## src/rtl/mm_resp_pkg.sv

```systemverilog
// Shared types and helpers for the main-memory miss responder.
//   state_e         : responder FSM states (idle / counting down / responding)
//   LfsrTaps        : tap mask for the 16-bit Fibonacci LFSR (taps 16,14,13,11)
//   LfsrSeedDefault : default nonzero LFSR seed
//   lfsr_step()     : one LFSR advance (shift left, XOR of taps into bit 0)
//   next_delay()    : delay selection, fixed config value or masked LFSR
package mm_resp_pkg;

    typedef enum logic [1:0] {
        StIdle,
        StWait,
        StResp
    } state_e;

    // Bit k-1 set for tap k.
    localparam logic [15:0] LfsrTaps        = 16'hB400;
    localparam logic [15:0] LfsrSeedDefault = 16'hACE1;

    function automatic logic [15:0] lfsr_step(input logic [15:0] lfsr);
        return {lfsr[14:0], ^(lfsr & LfsrTaps)};
    endfunction

    // Returns a 32-bit delay; callers narrow it to their counter width, which is
    // checked at elaboration to hold the largest random delay.
    function automatic logic [31:0] next_delay(
        input logic        use_fixed,
        input logic [31:0] fixed_dly,
        input logic [15:0] lfsr,
        input logic [31:0] min_dly,
        input logic [15:0] dly_mask
    );
        if (use_fixed) begin
            return fixed_dly;
        end
        return min_dly + {16'h0000, lfsr & dly_mask};
    endfunction

endpackage

```

## src/rtl/mm_miss_responder_if.sv

```systemverilog
// Bus between a cache-side requester and the miss responder.
//   c_miss/c_a          : miss request pulse and address (requester -> responder)
//   cfg_fixed/cfg_dly   : delay mode and fixed delay value (requester -> responder)
//   mm_rd/m_a           : read-done pulse and returned address (responder -> requester)
//   pending/busy        : queue occupancy and FSM activity (responder -> requester)
//   overflow            : sticky dropped-miss flag (responder -> requester)
// The parameters must match those of the responder it is attached to.
interface mm_miss_responder_if #(
    parameter int unsigned AW    = 32,
    parameter int unsigned DEPTH = 4,
    parameter int unsigned DW    = 16
) ();

    logic                     c_miss;
    logic [AW-1:0]            c_a;
    logic                     cfg_fixed;
    logic [DW-1:0]            cfg_dly;
    logic                     mm_rd;
    logic [AW-1:0]            m_a;
    logic [$clog2(DEPTH):0]   pending;
    logic                     busy;
    logic                     overflow;

    modport master (
        output c_miss, c_a, cfg_fixed, cfg_dly,
        input  mm_rd, m_a, pending, busy, overflow
    );

    modport slave (
        input  c_miss, c_a, cfg_fixed, cfg_dly,
        output mm_rd, m_a, pending, busy, overflow
    );

endinterface

```

## src/rtl/miss_fifo.sv

```systemverilog
// In-order queue of outstanding miss addresses.
//   clk, rst  : clock, asynchronous active-high reset
//   push      : enqueue push_data this edge
//   push_data : address to enqueue
//   pop       : dequeue the head this edge
//   pop_data  : current head; when the queue is empty this is push_data, so a
//               same-cycle push+pop passes the new entry straight through
//   full      : DEPTH entries stored
//   empty     : no entries stored
//   count     : number of stored entries
// A push while full is ignored unless a pop frees a slot on the same edge.
module miss_fifo #(
    parameter int unsigned AW    = 32,
    parameter int unsigned DEPTH = 4
) (
    input  logic                   clk,
    input  logic                   rst,
    input  logic                   push,
    input  logic [AW-1:0]          push_data,
    input  logic                   pop,
    output logic [AW-1:0]          pop_data,
    output logic                   full,
    output logic                   empty,
    output logic [$clog2(DEPTH):0] count
);

    localparam int unsigned PW = $clog2(DEPTH);
    localparam int unsigned CW = PW + 1;

    logic [AW-1:0] mem_q [DEPTH];
    logic [PW-1:0] wr_ptr_q, wr_ptr_d;
    logic [PW-1:0] rd_ptr_q, rd_ptr_d;
    logic [CW-1:0] count_q, count_d;

    logic bypass;
    logic wr_en;
    logic rd_en;

    assign full   = (count_q == CW'(DEPTH));
    assign empty  = (count_q == '0);
    assign count  = count_q;

    // Bypass: the pushed entry is consumed immediately and never stored.
    assign bypass = push && pop && empty;
    assign rd_en  = pop && !empty;
    assign wr_en  = push && !bypass && (!full || rd_en);

    assign pop_data = empty ? push_data : mem_q[rd_ptr_q];

    always_comb begin
        wr_ptr_d = wr_ptr_q;
        rd_ptr_d = rd_ptr_q;
        count_d  = count_q;
        if (wr_en) begin
            wr_ptr_d = wr_ptr_q + PW'(1);
        end
        if (rd_en) begin
            rd_ptr_d = rd_ptr_q + PW'(1);
        end
        unique case ({wr_en, rd_en})
            2'b10:   count_d = count_q + CW'(1);
            2'b01:   count_d = count_q - CW'(1);
            default: count_d = count_q;
        endcase
    end

    always_ff @(posedge clk or posedge rst) begin
        if (rst) begin
            wr_ptr_q <= '0;
            rd_ptr_q <= '0;
            count_q  <= '0;
        end else begin
            wr_ptr_q <= wr_ptr_d;
            rd_ptr_q <= rd_ptr_d;
            count_q  <= count_d;
        end
    end

    // Storage is not reset; only slots covered by count are ever read.
    always_ff @(posedge clk) begin
        if (wr_en) begin
            mem_q[wr_ptr_q] <= push_data;
        end
    end

endmodule

```

## src/rtl/mm_miss_responder.sv

```systemverilog
// Main-memory side of the cache-miss / memory-read protocol.
// Each c_miss is queued in order; the responder takes one request at a time,
// counts down a delay (fixed from cfg_dly, or MIN_DLY plus a masked LFSR value)
// and then pulses mm_rd for one cycle with the request address on m_a.
//   clk  : clock, rising edge
//   rst  : asynchronous active-high reset
//   bus  : slave side of mm_miss_responder_if
//          in : c_miss, c_a, cfg_fixed, cfg_dly
//          out: mm_rd, m_a, pending (queued, not started), busy (not idle),
//               overflow (sticky, a miss was dropped)
// With an empty queue a miss sampled at edge E with delay D gives mm_rd high
// from edge E+D+1 to edge E+D+2.
module mm_miss_responder
    import mm_resp_pkg::*;
#(
    parameter int unsigned AW        = 32,
    parameter int unsigned DEPTH     = 4,
    parameter int unsigned DW        = 16,
    parameter int unsigned MIN_DLY   = 10,
    parameter logic [15:0] DLY_MASK  = 16'h003F,
    parameter logic [15:0] LFSR_SEED = LfsrSeedDefault
) (
    input logic                clk,
    input logic                rst,
    mm_miss_responder_if.slave bus
);

    localparam int unsigned CW = $clog2(DEPTH) + 1;

    // Elaboration-time parameter checks.
    if (DW == 0 || DW > 32) begin : g_dw_range
        $error("DW must be in 1..32");
    end
    if ((longint'(MIN_DLY) + longint'(DLY_MASK)) >= (longint'(1) << DW)) begin : g_dly_fit
        $error("MIN_DLY + DLY_MASK does not fit in DW bits");
    end
    if (DEPTH < 2 || (DEPTH & (DEPTH - 1)) != 0) begin : g_depth_pow2
        $error("DEPTH must be a power of 2 and at least 2");
    end
    if (LFSR_SEED == 16'h0000) begin : g_seed_nonzero
        $error("LFSR_SEED must be nonzero");
    end

    state_e        state_q, state_d;
    logic [DW-1:0] cnt_q, cnt_d;
    logic [AW-1:0] addr_q, addr_d;
    logic [AW-1:0] m_a_q, m_a_d;
    logic          mm_rd_q, mm_rd_d;
    logic          overflow_q, overflow_d;
    logic [15:0]   lfsr_q, lfsr_d;

    logic          fifo_pop;
    logic          fifo_full;
    logic          fifo_empty;
    logic [AW-1:0] fifo_head;
    logic [CW-1:0] fifo_count;
    logic          drop;
    logic [DW-1:0] load_dly;

    miss_fifo #(
        .AW    (AW),
        .DEPTH (DEPTH)
    ) u_fifo (
        .clk       (clk),
        .rst       (rst),
        .push      (bus.c_miss),
        .push_data (bus.c_a),
        .pop       (fifo_pop),
        .pop_data  (fifo_head),
        .full      (fifo_full),
        .empty     (fifo_empty),
        .count     (fifo_count)
    );

    // In IDLE a miss arriving into an empty queue is taken on the same edge.
    assign fifo_pop = (state_q == StIdle) && (!fifo_empty || bus.c_miss);
    // Full queue frees a slot only when IDLE pops, so that is the only rescue.
    assign drop     = bus.c_miss && fifo_full && !fifo_pop;

    // Uses the LFSR value before this edge's advance.
    assign load_dly = DW'(next_delay(bus.cfg_fixed, 32'(bus.cfg_dly), lfsr_q,
                                     MIN_DLY, DLY_MASK));

    // State register.
    always_ff @(posedge clk or posedge rst) begin
        if (rst) begin
            state_q <= StIdle;
        end else begin
            state_q <= state_d;
        end
    end

    // Next-state logic.
    always_comb begin
        state_d = state_q;
        unique case (state_q)
            StIdle:  if (fifo_pop) state_d = StWait;
            StWait:  if (cnt_q == '0) state_d = StResp;
            StResp:  state_d = StIdle;
            default: state_d = StIdle;
        endcase
    end

    // Datapath / output next values.
    always_comb begin
        cnt_d      = cnt_q;
        addr_d     = addr_q;
        m_a_d      = m_a_q;
        mm_rd_d    = 1'b0;
        overflow_d = overflow_q | drop;
        lfsr_d     = lfsr_step(lfsr_q);
        unique case (state_q)
            StIdle: begin
                if (fifo_pop) begin
                    addr_d = fifo_head;
                    cnt_d  = load_dly;
                end
            end
            StWait: begin
                if (cnt_q != '0) begin
                    cnt_d = cnt_q - DW'(1);
                end else begin
                    mm_rd_d = 1'b1;
                    m_a_d   = addr_q;
                end
            end
            StResp:  mm_rd_d = 1'b0;
            default: mm_rd_d = 1'b0;
        endcase
    end

    always_ff @(posedge clk or posedge rst) begin
        if (rst) begin
            cnt_q      <= '0;
            addr_q     <= '0;
            m_a_q      <= '0;
            mm_rd_q    <= 1'b0;
            overflow_q <= 1'b0;
            lfsr_q     <= LFSR_SEED;
        end else begin
            cnt_q      <= cnt_d;
            addr_q     <= addr_d;
            m_a_q      <= m_a_d;
            mm_rd_q    <= mm_rd_d;
            overflow_q <= overflow_d;
            lfsr_q     <= lfsr_d;
        end
    end

    assign bus.mm_rd    = mm_rd_q;
    assign bus.m_a      = m_a_q;
    assign bus.pending  = fifo_count;
    assign bus.busy     = (state_q != StIdle);
    assign bus.overflow = overflow_q;

endmodule

```

## src/flat_wrapper.sv

```systemverilog
// flat-port wrapper written by rule: the top's interface ports become plain ports
module mm_miss_responder_flat import mm_resp_pkg::*;
#(
    parameter int unsigned AW        = 32,
    parameter int unsigned DEPTH     = 4,
    parameter int unsigned DW        = 16,
    parameter int unsigned MIN_DLY   = 10,
    parameter logic [15:0] DLY_MASK  = 16'h003F,
    parameter logic [15:0] LFSR_SEED = LfsrSeedDefault
)
  (clk, rst, bus_c_miss, bus_c_a, bus_cfg_fixed, bus_cfg_dly, bus_mm_rd, bus_m_a, bus_pending, bus_busy, bus_overflow);
  mm_miss_responder_if #(.AW(AW), .DEPTH(DEPTH), .DW(DW)) bus_i ();
  input logic clk;
  input logic rst;
  input wire logic [$bits(bus_i.c_miss)-1:0] bus_c_miss;
  input wire logic [$bits(bus_i.c_a)-1:0] bus_c_a;
  input wire logic [$bits(bus_i.cfg_fixed)-1:0] bus_cfg_fixed;
  input wire logic [$bits(bus_i.cfg_dly)-1:0] bus_cfg_dly;
  output wire logic [$bits(bus_i.mm_rd)-1:0] bus_mm_rd;
  output wire logic [$bits(bus_i.m_a)-1:0] bus_m_a;
  output wire logic [$bits(bus_i.pending)-1:0] bus_pending;
  output wire logic [$bits(bus_i.busy)-1:0] bus_busy;
  output wire logic [$bits(bus_i.overflow)-1:0] bus_overflow;
  assign bus_i.c_miss = bus_c_miss;
  assign bus_i.c_a = bus_c_a;
  assign bus_i.cfg_fixed = bus_cfg_fixed;
  assign bus_i.cfg_dly = bus_cfg_dly;
  assign bus_mm_rd = bus_i.mm_rd;
  assign bus_m_a = bus_i.m_a;
  assign bus_pending = bus_i.pending;
  assign bus_busy = bus_i.busy;
  assign bus_overflow = bus_i.overflow;
  mm_miss_responder #(.AW(AW), .DEPTH(DEPTH), .DW(DW), .MIN_DLY(MIN_DLY), .DLY_MASK(DLY_MASK), .LFSR_SEED(LFSR_SEED)) u_core (.clk(clk), .rst(rst), .bus(bus_i));
endmodule
```

## config.mk

```make
export PLATFORM = ihp-sg13g2
export DESIGN_NAME = mm_miss_responder_flat
export DESIGN_NICKNAME = d
export VERILOG_FILES = /design/src/rtl/mm_resp_pkg.sv /design/src/rtl/mm_miss_responder_if.sv /design/src/rtl/miss_fifo.sv /design/src/rtl/mm_miss_responder.sv /design/src/flat_wrapper.sv
export SDC_FILE = /design/constraint.sdc
export NUM_CORES = 1
export LEC_CHECK = 0
export ABC_CLOCK_PERIOD_IN_PS = 3500
export BUFFER_PORTS_ARGS = -buffer_cell sg13g2_buf_2
export CAP_MARGIN = 5
export CORE_MARGIN = 24
export CORE_UTILIZATION = 63
export DETAILED_ROUTE_END_ITERATION = 8
export PLACE_DENSITY = 0.92
export SKIP_CTS_REPAIR_TIMING = 1
export SLEW_MARGIN = 20
export SYNTH_ARGS = -nofsm -noshare
export SYNTH_HDL_FRONTEND = slang
export SYNTH_SLANG_ARGS = --single-unit
```

## constraint.sdc

```tcl
create_clock -name clk -period 3.5 [get_ports clk]
set_input_delay 0.175 -clock clk [delete_from_list [all_inputs] [get_ports clk]]
set_output_delay 0.175 -clock clk [all_outputs]
set_load 0.1 [all_outputs]
```

==> out/results.txt, run 1 <==
Status: completed
Synth warn: 1
Taps Inserted: 0
Fmax: 487 MHz
Port bufs: 89
Fin Hold WS: 0.103 ns
Synth top cells by count: dfrbpq_1, mux2_1, o21ai_1
Share of cells above drive strength 1: 0.131
Fin area: 22,500 µm²
CTS Sinks: 235
Largest family of logic cells by synthesized area: multiplexers
Post-synthesis mux area share: 0.215
Seq/Total Area, Yosys: 0.594
Drt pass-1 iters: 4
Setup violations, final: 0
Area of the core: 29,800 µm²
# DRC: 0
Worst rel slew slack: 0.801
Simple-gate share of the synthesized area: 0.0679
Ant. Diodes: 0
Post-Synthesis Cells: 800
Grt ovf: 0
P_leak: 650 nW
Required @ worst endpoint: 3.67 ns
Top FF cell, synth: dfrbpq_1
FP Rows: 45
CTS max path bufs: 3
Switch Pwr: 0.00227 W
Netlist cell types: 38
Most used cell, CP: buf_1
Compound-Gate Fraction of Synth Area: 0.0621
Worst-path clk slew: 0.02 ns
Crit-path cells: nor2b_1, nand4_1, nor2_2, buf_1, buf_1, mux2_1
Internal Power: 0.00788 W
Sw frac: 0.224
First-pass GRT wire length: 51,600 µm
Clk_skew: 0.00511 ns
Root buf cell: buf_8
Fin nets: 1,121
IO Pins: 90
Largest net degree at the start of global routing: 9
RSZ-0062 raised after global routing: no
Max Cap Viol: 0
Worst vdd ir: 4.13 mV
Reg2reg setup slack: 1.45 ns
CTS Buf Count: 39
Final hold vios: 0
Number of global-route vias before repair: 7,228
Worst skew pair latency: 0.29 ns
CTS tree: done
Power Density: 451 nW/µm²
Final min period: 2.05 ns
Largest delay contributor family on the critical path: simple AND/OR/NAND/NOR gates
Die Y: 223 µm
Ratio of final minimum period to clock period: 0.587
Startpoint type of the worst setup path: register
Area of the mapped netlist: 19,400 µm²
Cell taking the most area after synthesis: dfrbpq_1
Worst Hold Class: input port to register
Actual slew at the worst max-slew pin: 0.499 ns
Drt total wl: 32,900 µm
Avg Inst Size Synth: 24.2 µm²
WS Path Type: register to register
Buffers and inverters on the worst path: 2
Initial Util: 0.650
P&R area growth vs syn: 16.1%
All-layer global routing usage: 0.0869
Placer Congestion: 0.497
Combinational Power Share: 0.232
Post-route antenna net violation count: 0
Vias per cell: 6.27
Register share of total power: 0.539
Dpl hpwl: 24,200 µm
Via count: 6,711
Die area: 49,900 µm²
Largest cells by area after synthesis: dfrbpq_1, mux2_1, mux4_1
Slowest CP cell: nand4_1
Share of the synthesized area in the top cell type: 0.594
Worst setup EP type: register
Setup TNS: 0 ns
Die W: 223 µm
Worst EP arrival: 2.22 ns
Xor and xnor fraction of the mapped netlist area: 0.00974
Fin. max-slew vios: 0
Placed cell areas: 20,800 µm²
Iteration-0 DRC Markers: 319
Clk network pwr share: 0.230
Avg WL per Cell: 30.7 µm
Max-fanout violation count: 0
Max incr delay on CP: 0.41 ns
H-tree depth: 3
Register bit total from synthesis: 235
Crit path max fanout: 8
Antenna violations before repair: 0
Top-count cell post-synth: dfrbpq_1
Total power: 0.0101 W
-- sequential cells by signal, summed over array words and instances, names as in the netlist --
name                    flops
u_core.addr_q              32
u_core.u_fifo.mem_q       128
u_core.u_fifo.wr_ptr_q      2
u_core.lfsr_q              16
u_core.cnt_q               16
u_core.bus.overflow         1
u_core.u_fifo.count         3
u_core.bus.m_a             32
u_core.bus.mm_rd            1
u_core.state_q              2
u_core.u_fifo.rd_ptr_q      2
-- metrics by stage --
stage	setup slack [ns]	util	cells
after floorplan	1.28	-	927
after global placement	1.56	0.697	1028
after detailed placement	1.47	0.697	1028
after CTS	1.44	0.755	1070
after global routing	1.28	0.755	1070
final	1.45	0.755	1070
-- power by group through the flow --
stage	combinational, W	clock, W	sequential [W]
after floorplan	0.00195	0	0.00539
after global placement	0.00223	0	0.00545
after detailed placement	0.00231	0	0.00549
after CTS	0.00235	0.00234	0.00547
after global routing	0.00256	0.00244	0.00555
final	0.00235	0.00233	0.00547
-- path summary, 6_finish.rpt --
check,startpoint,end,depth (start not counted)
max,u_core.state_q[0],u_core.bus.m_a[11],6
min,bus_cfg_dly[8],u_core.cnt_q[8],3
max reg2reg,u_core.state_q[0],u_core.bus.m_a[11],6
min reg2reg,u_core.lfsr_q[6],u_core.lfsr_q[7],0
max in group asynchronous,rst,u_core.u_fifo.rd_ptr_q[0],6
min in group asynchronous,rst,u_core.bus.m_a[5],2
-- cell usage in the layout (no fill, tap or decap), drive strengths merged --
cell type,count
dfrbpq,235
buf,205
mux2,162
tiehi,128
o21ai,55
a21oi,50
nand2,49
and2,37
mux4,32
inv,22
nor2,18
nand2b,13
nor3,13
a21o,11
xnor2,8
xor2,5
a221oi,5
or3,4
nand3,3
a22oi,3
nor4,3
nor2b,2
nand4,2
nand3b,2
or2,1
and4,1
and3,1
-- cells by family (layout without fill, tap and decap cells) --
family,Yosys count,count (layout)
and+or+nand+nor,149,149
xor gates and xnor gates,13,13
buffers and inverters,84,227
AOI/OAI and AO/OA,124,124
other,1,128
DFF,235,235
muxes,194,194
-- tightest hold or removal path: cells and delay by family --
family | cells | cell delay [ns]
AO/OA/AOI/OAI | 1 | 0.07
buffers and inverters | 1 | 0.06
AND/OR/NAND/NOR | 1 | 0.05
-- metal layers --
layer,track usage,wire [µm]
Metal2,0.227,18100
Metal3,0.129,13800
Metal5,0,0
Metal4,0.00215,937
-- layout make-up --
cell class / count / area [µm²]
fillers: 1078 / 7310
inverters: 22 / 132
tie cells: 128 / 929
clock buffers: 42 / 1710
multi-input cells: 480 / 6870
repair buffers: 163 / 1340
flip-flops and latches: 235 / 11500
Power figures use the tool's default switching activity.
==> run 2: changes to the inputs <==
--- a/config.mk
+++ b/config.mk
@@ -5,13 +5,14 @@
 export SDC_FILE = /design/constraint.sdc
 export NUM_CORES = 1
 export LEC_CHECK = 0
-export ABC_CLOCK_PERIOD_IN_PS = 3500
+export ABC_AREA = 1
+export ABC_CLOCK_PERIOD_IN_PS = 2100
 export BUFFER_PORTS_ARGS = -buffer_cell sg13g2_buf_2
 export CAP_MARGIN = 5
 export CORE_MARGIN = 24
-export CORE_UTILIZATION = 63
+export CORE_UTILIZATION = 59
 export DETAILED_ROUTE_END_ITERATION = 8
-export PLACE_DENSITY = 0.92
+export PLACE_DENSITY = 0.87
 export SKIP_CTS_REPAIR_TIMING = 1
 export SLEW_MARGIN = 20
 export SYNTH_ARGS = -nofsm -noshare
==> constraint.sdc (replaced) <==
create_clock -name clk -period 2.1 [get_ports clk]
set_input_delay 0.105 -clock clk [delete_from_list [all_inputs] [get_ports clk]]
set_output_delay 0.105 -clock clk [all_outputs]
set_load 0.1 [all_outputs]
==> out/results.txt, run 2 <==
Avg WL per Cell: 25.0 µm (-19%)
Dpl hpwl: 27,100 µm (+12%)
CTS Sinks: 235 (unchanged)
Metal3 usage: 0.140 (+0.0104)
Fin nets: 1,526 (+36%)
Ratio of final minimum period to clock period: 0.953 (+0.366)
Placed cell areas: 21,200 µm² (+2.0%)
Number of global-route vias before repair: 8,603 (+19%)
IO Pins: 90 (unchanged)
Status: completed
Register bank with the most flops: u_core.u_fifo.mem_q
Fin area: 22,900 µm² (+2.0%)
Post-Layout Cell Count: 1,475 (+38%)
CTS max path bufs: 3 (unchanged)
Register bit total from synthesis: 235 (unchanged)
Ant. Diodes: 0 (unchanged)
CTS Buf Count: 39 (unchanged)
Worst setup EP type: register
Sw frac: 0.213 (-0.0111)
Fin Hold WS: 0.0568 ns (-0.0460 ns)
CTS tree: done
P&R area growth vs syn: 19.4%
# DRC: 0 (unchanged)
Worst rel slew slack: 0.863 (+0.0624)
Final hold vios: 0 (unchanged)
Setup TNS: 0 ns (unchanged)
Drt pass-1 iters: 5 (+1)
Actual slew at the worst max-slew pin: 0.343 ns (-0.156 ns)
Synth top cells by count: nand2_1, o21ai_1, dfrbpq_1
Antenna violations before repair: 0 (unchanged)
Top FF cell, synth: dfrbpq_1
Post-Synthesis Cells: 1,163 (+45%)
Iteration-0 DRC Markers: 548 (+72%)
Synth warn: 1 (unchanged)
Die W: 228 µm (+2.3%)
Grt Metal4 use: 0.000844 (-0.00131)
Root buf cell: buf_8
Max reg flops: 128 (unchanged)
Required @ worst endpoint: 2.26 ns (-1.41 ns)
Clk_skew: 0.00710 ns (+0.00199 ns)
Final min period: 2.00 ns (-0.0521 ns)
Share of cells above drive strength 1: 0.105 (-0.0258)
Setup violations, final: 0 (unchanged)
Vias per cell: 5.96 (-4.9%)
Most frequent cells in the layout: nand2_1, o21ai_1, dfrbpq_1, tiehi, inv_1
Dpl cells: 1,430 (+39%)
Seq/Total Area, Yosys: 0.599 (+0.00483)
Crit path max fanout: 8 (unchanged)
Register share of total power: 0.584 (+0.045)
Area of the mapped netlist: 19,200 µm² (-0.81%)
Power Density: 608 nW/µm² (+35%)
Via count: 8,797 (+31%)
WS Path Type: register to register
Internal Power: 0.0110 W (+39%)
Avg Inst Size Synth: 16.5 µm² (-32%)
Worst EP arrival: 2.16 ns (-0.06 ns)
Fmax: 500 MHz (+2.6%)
Initial Util: 0.599 (-0.0507)
Area of the core: 32,100 µm² (+7.6%)
Switch Pwr: 0.00296 W (+31%)
Taps Inserted: 0 (unchanged)
Netlist cell types: 25 (-34%)
Max Cap Viol: 0 (unchanged)
Clk network pwr share: 0.278 (+0.048)
Startpoint type of the worst setup path: register
Drt total wl: 36,800 µm (+12%)
Combinational Power Share: 0.138 (-0.094)
Largest cells by area after synthesis: dfrbpq_1, o21ai_1, nand2_1
Placer Congestion: 0.493 (-0.89%)
H-tree depth: 3 (unchanged)
First-pass GRT wire length: 56,900 µm (+10%)
P_leak: 731 nW (+12%)
Worst-path clk slew: 0.03 ns (about the same)
Fin. max-slew vios: 0 (unchanged)
Die Y: 228 µm (+2.3%)
All-layer global routing usage: 0.0921 (+0.00519)
Worst skew pair latency: 0.29 ns (about the same)
Grt ovf: 0 (unchanged)
FP Rows: 47 (+4.4%)
Max-fanout violation count: 0 (unchanged)
Post-Place Worst Slack: 0.114 ns (-1.36 ns)
Worst vdd ir: 9.47 mV (+130%)
Worst Hold Class: input port to register
Share of the synthesized area in the top cell type: 0.599 (+0.00483)
Die area: 52,200 µm² (+4.6%)
Post-route antenna net violation count: 0 (unchanged)
Final WS setup: 0.0989 ns (-1.35 ns)
Metal2 Use GR: 0.239 (+0.0119)
Largest net degree at the start of global routing: 9 (unchanged)
Port bufs: 89 (unchanged)
Top Usage Layer GRT: Metal2
Cell taking the most area after synthesis: dfrbpq_1
run 2: changes by cell type after synthesis, moves of 35 or more:
cell	before	now
a21oi_1	49	111
and2_1	36	1
buf_1	19	67
inv_1	21	123
mux2_1	162	0
nand2_1	48	254
o21ai_1	55	254
run 2: critical path, stage by stage, from the launching register on:
cell	delay, ns
dfrbpq_1	0.19
nor2_2	0.13
nand4_1	0.18
nor3_2	0.16
nand4_1	0.15
buf_2	0.12
nor3_2	0.08
nand3_1	0.18
nand2b_2	0.22
buf_1	0.16
buf_1	0.16
nand2_1	0.08
o21ai_1	0.06
run 2: final timing paths:
kind / from / to / slack [ns] / cells after the start
max in group asynchronous: rst / u_core.lfsr_q[3] / 1.31 / 5
worst min register to register: u_core.lfsr_q[8] / u_core.lfsr_q[9] / 0.19 / 0
worst max-delay path: u_core.cnt_q[1] / u_core.bus.m_a[1] / 0.1 / 12
min in group asynchronous: rst / u_core.cnt_q[12] / 0.09 / 2
worst min-delay path: bus_cfg_dly[9] / u_core.cnt_q[9] / 0.06 / 3
worst max register to register: u_core.cnt_q[1] / u_core.bus.m_a[1] / 0.1 / 12
run 2: power groups by stage:
| stage | sequential (W) | combinational (W) | clock, W |
|---|---|---|---|
| after global routing | 0.00822 | 0.00217 | 0.00405 |
| after CTS | 0.00814 | 0.00190 | 0.00389 |
| final | 0.00814 | 0.00192 | 0.00388 |
| after global placement | 0.00813 | 0.00176 | 0 |
| after floorplan | 0.00816 | 0.00126 | 0 |
| after detailed placement | 0.00817 | 0.00186 | 0 |
run 2: metrics by stage:
step | util | total power, W
floorplan | - | 0.00943
finish | 0.716 | 0.0139
detailed placement | 0.661 | 0.0100
global placement | 0.661 | 0.00989
global route | 0.716 | 0.0144
CTS | 0.715 | 0.0139
run 2: routing by layer:
metal / wire, µm / vias to the layer above
Metal1: - / 4518
Metal2: 19300 / 3979
Metal3: 16000 / 300
Metal4: 1540 / 0
Metal5: 0 / -
run 2: cell type report:
class | instances | area, µm²
fillers | 1393 | 9120
multi-input cells | 726 | 6320
tie cells | 128 | 929
clock buffers | 42 | 1710
repair buffers | 221 | 1800
flip-flops and latches | 235 | 11500
inverters | 123 | 671
run 2: logic make-up (layout without fill, tap and decap cells):
| logic type | after synthesis | after routing | synth area share |
|---|---|---|---|
| AO/OA/AOI/OAI | 395 | 395 | 0.194 |
| buffers and inverters | 201 | 386 | 0.0722 |
| other | 1 | 128 | 0.000378 |
| flip-flops | 235 | 235 | 0.599 |
| AND/OR/NAND/NOR | 317 | 317 | 0.124 |
| XOR/XNOR | 14 | 14 | 0.0106 |
==> run 3: changes to the inputs <==
--- a/config.mk
+++ b/config.mk
@@ -9,7 +9,6 @@
 export ABC_CLOCK_PERIOD_IN_PS = 2100
 export BUFFER_PORTS_ARGS = -buffer_cell sg13g2_buf_2
 export CAP_MARGIN = 5
-export CORE_MARGIN = 24
 export CORE_UTILIZATION = 59
 export DETAILED_ROUTE_END_ITERATION = 8
 export PLACE_DENSITY = 0.87
==> out/results.txt, run 3 (synthesized netlist as in run 2, its figures left out) <==
Status: completed
# DRC: 0 (unchanged)
WL Metal3: 15,900 µm (-0.72%)
Crit path max fanout: 8 (unchanged)
Vias per cell: 6.03 (+1.0%)
Worst setup EP type: register
P_leak: 730 nW (about the same)
Fin area: 23,000 µm² (+0.21%)
Drt pass-1 iters: 4 (-1)
Ant. Diodes: 0 (unchanged)
R2R depth: 11 (-1)
Worst skew pair latency: 0.29 ns (about the same)
Most frequent cells in the layout: nand2_1, o21ai_1, dfrbpq_1, tiehi, inv_1
Die area: 46,400 µm² (-11%)
Dpl cells: 1,435 (+0.35%)
Combinational Power Share: 0.138 (about the same)
RSZ-0062 raised after global routing: no
Final WS setup: 0.181 ns (+0.0820 ns)
Worst EP arrival: 2.06 ns (-0.10 ns)
Root buf cell: buf_8
H-tree depth: 3 (unchanged)
Max Cap Viol: 0 (unchanged)
Dpl hpwl: 26,700 µm (-1.6%)
Fmax: 521 MHz (+4.3%)
Die Y: 215 µm (-5.7%)
Metal4 wire length: 1740 µm (+13%)
Port bufs: 89 (unchanged)
Taps Inserted: 0 (unchanged)
Initial Util: 0.601 (+0.00160)
Post-Place Worst Slack: 0.175 ns (+0.0615 ns)
Largest net degree at the start of global routing: 9 (unchanged)
Antenna violations before repair: 0 (unchanged)
Post-Layout Cell Count: 1,479 (+0.27%)
All-layer global routing usage: 0.104 (+0.0122)
Number of global-route vias before repair: 8,690 (+1.0%)
CTS tree: done
Clk network pwr share: 0.279 (about the same)
Post-route antenna net violation count: 0 (unchanged)
Clk_skew: 0.0103 ns (+0.00323 ns)
Placer Congestion: 0.469 (-4.9%)
Sw frac: 0.213 (+0.000573)
Share of cells above drive strength 1: 0.108 (+0.00242)
Area of the core: 32,000 µm² (-0.27%)
Register bank with the most flops: u_core.u_fifo.mem_q
Placed cell areas: 21,300 µm² (+0.26%)
IO Pins: 90 (unchanged)
Final hold vios: 0 (unchanged)
Worst rel slew slack: 0.872 (+0.00847)
P&R area growth vs syn: 19.6%
Required @ worst endpoint: 2.24 ns (-0.02 ns)
Max-fanout violation count: 0 (unchanged)
Register share of total power: 0.583 (about the same)
Final min period: 1.92 ns (-0.0820 ns)
Drt total wl: 36,700 µm (-0.45%)
Setup violations, final: 0 (unchanged)
Internal Power: 0.0110 W (about the same)
Wire length on Metal2: 19,000 µm (-1.5%)
Die W: 215 µm (-5.7%)
Via count: 8,911 (+1.3%)
Startpoint type of the worst setup path: register
Max reg flops: 128 (unchanged)
Hold path depth: 3 (unchanged)
Worst-path clk slew: 0.02 ns (about the same)
Iteration-0 DRC Markers: 496 (-9.5%)
CTS max path bufs: 3 (unchanged)
Ratio of final minimum period to clock period: 0.914 (-0.0390)
CTS Sinks: 235 (unchanged)
Fin nets: 1,530 (+0.26%)
WS Path Type: register to register
Power Density: 607 nW/µm² (about the same)
Worst Hold Class: input port to register
CTS Buf Count: 39 (unchanged)
FP Rows: 47 (unchanged)
Worst vdd ir: 8.74 mV (-7.7%)
Switch Pwr: 0.00298 W (+0.43%)
Actual slew at the worst max-slew pin: 0.321 ns (-0.0212 ns)
First-pass GRT wire length: 57,200 µm (+0.51%)
Top sig layer: Metal5
Avg WL per Cell: 24.8 µm (-0.72%)
Fin. max-slew vios: 0 (unchanged)
Grt ovf: 0 (unchanged)
Setup TNS: 0 ns (unchanged)
-- run 3: cell types whose count changed in the layout (fill, tap and decap cells not counted), sizes merged --
cell and change:
buf +4
-- run 3: path summary, 6_finish.rpt --
kind                                      end              from  slack, ns
max                        u_core.bus.m_a[24]   u_core.cnt_q[1]       0.18
min                           u_core.cnt_q[8]    bus_cfg_dly[8]       0.04
max reg2reg                u_core.bus.m_a[24]   u_core.cnt_q[1]       0.18
min reg2reg                  u_core.lfsr_q[7]  u_core.lfsr_q[6]       0.20
max in group asynchronous     u_core.cnt_q[7]               rst       1.30
min in group asynchronous     u_core.cnt_q[1]               rst       0.09
-- run 3: final cells by class --
| type | count | area, µm² |
|---|---|---|
| Multi-Input combinational cell | 726 | 6320 |
| Sequential cell | 235 | 11500 |
| Clock buffer | 42 | 1710 |
| Inverter | 123 | 671 |
| Tie cell | 128 | 929 |
| Timing Repair Buffer | 225 | 1850 |
| Fill cell | 1356 | 8990 |
-- run 3: per-stage QoR --
step,hold WS [ns],util,total power (W)
2_1_floorplan,0.184,-,0.00943
3_3_place_gp,0.189,0.665,0.00989
3_5_place_dp,0.190,0.665,0.0100
4_1_cts,0.0140,0.718,0.0139
5_1_grt,0.00868,0.719,0.0144
6_report,0.0386,0.719,0.0140
-- run 3: routing by layer --
metal / vias to the layer above / GRT usage
Metal1: 4531 / -
Metal2: 4056 / 0.266
Metal4: 4 / 0.00305
Metal3: 320 / 0.160
Metal5: - / 0
-- run 3: critical path, cell delays in order, from the launching register on --
cell and delay, ns:
dfrbpq_1 0.20, nor2_2 0.12, nand4_1 0.16, nor3_2 0.16, nand4_1 0.15, buf_2 0.12, nor3_2 0.09, nand3_1 0.15
nand2b_2 0.21, buf_4 0.14, buf_1 0.14, o21ai_1 0.14
-- run 3: power by group through the flow --
stage               combinational, W  clock (W)  sequential, W
finish                       0.00192    0.00389        0.00815
global route                 0.00215    0.00406        0.00823
CTS                          0.00190    0.00391        0.00814
detailed placement           0.00186          0        0.00817
global placement             0.00176          0        0.00814
floorplan                    0.00126          0        0.00816
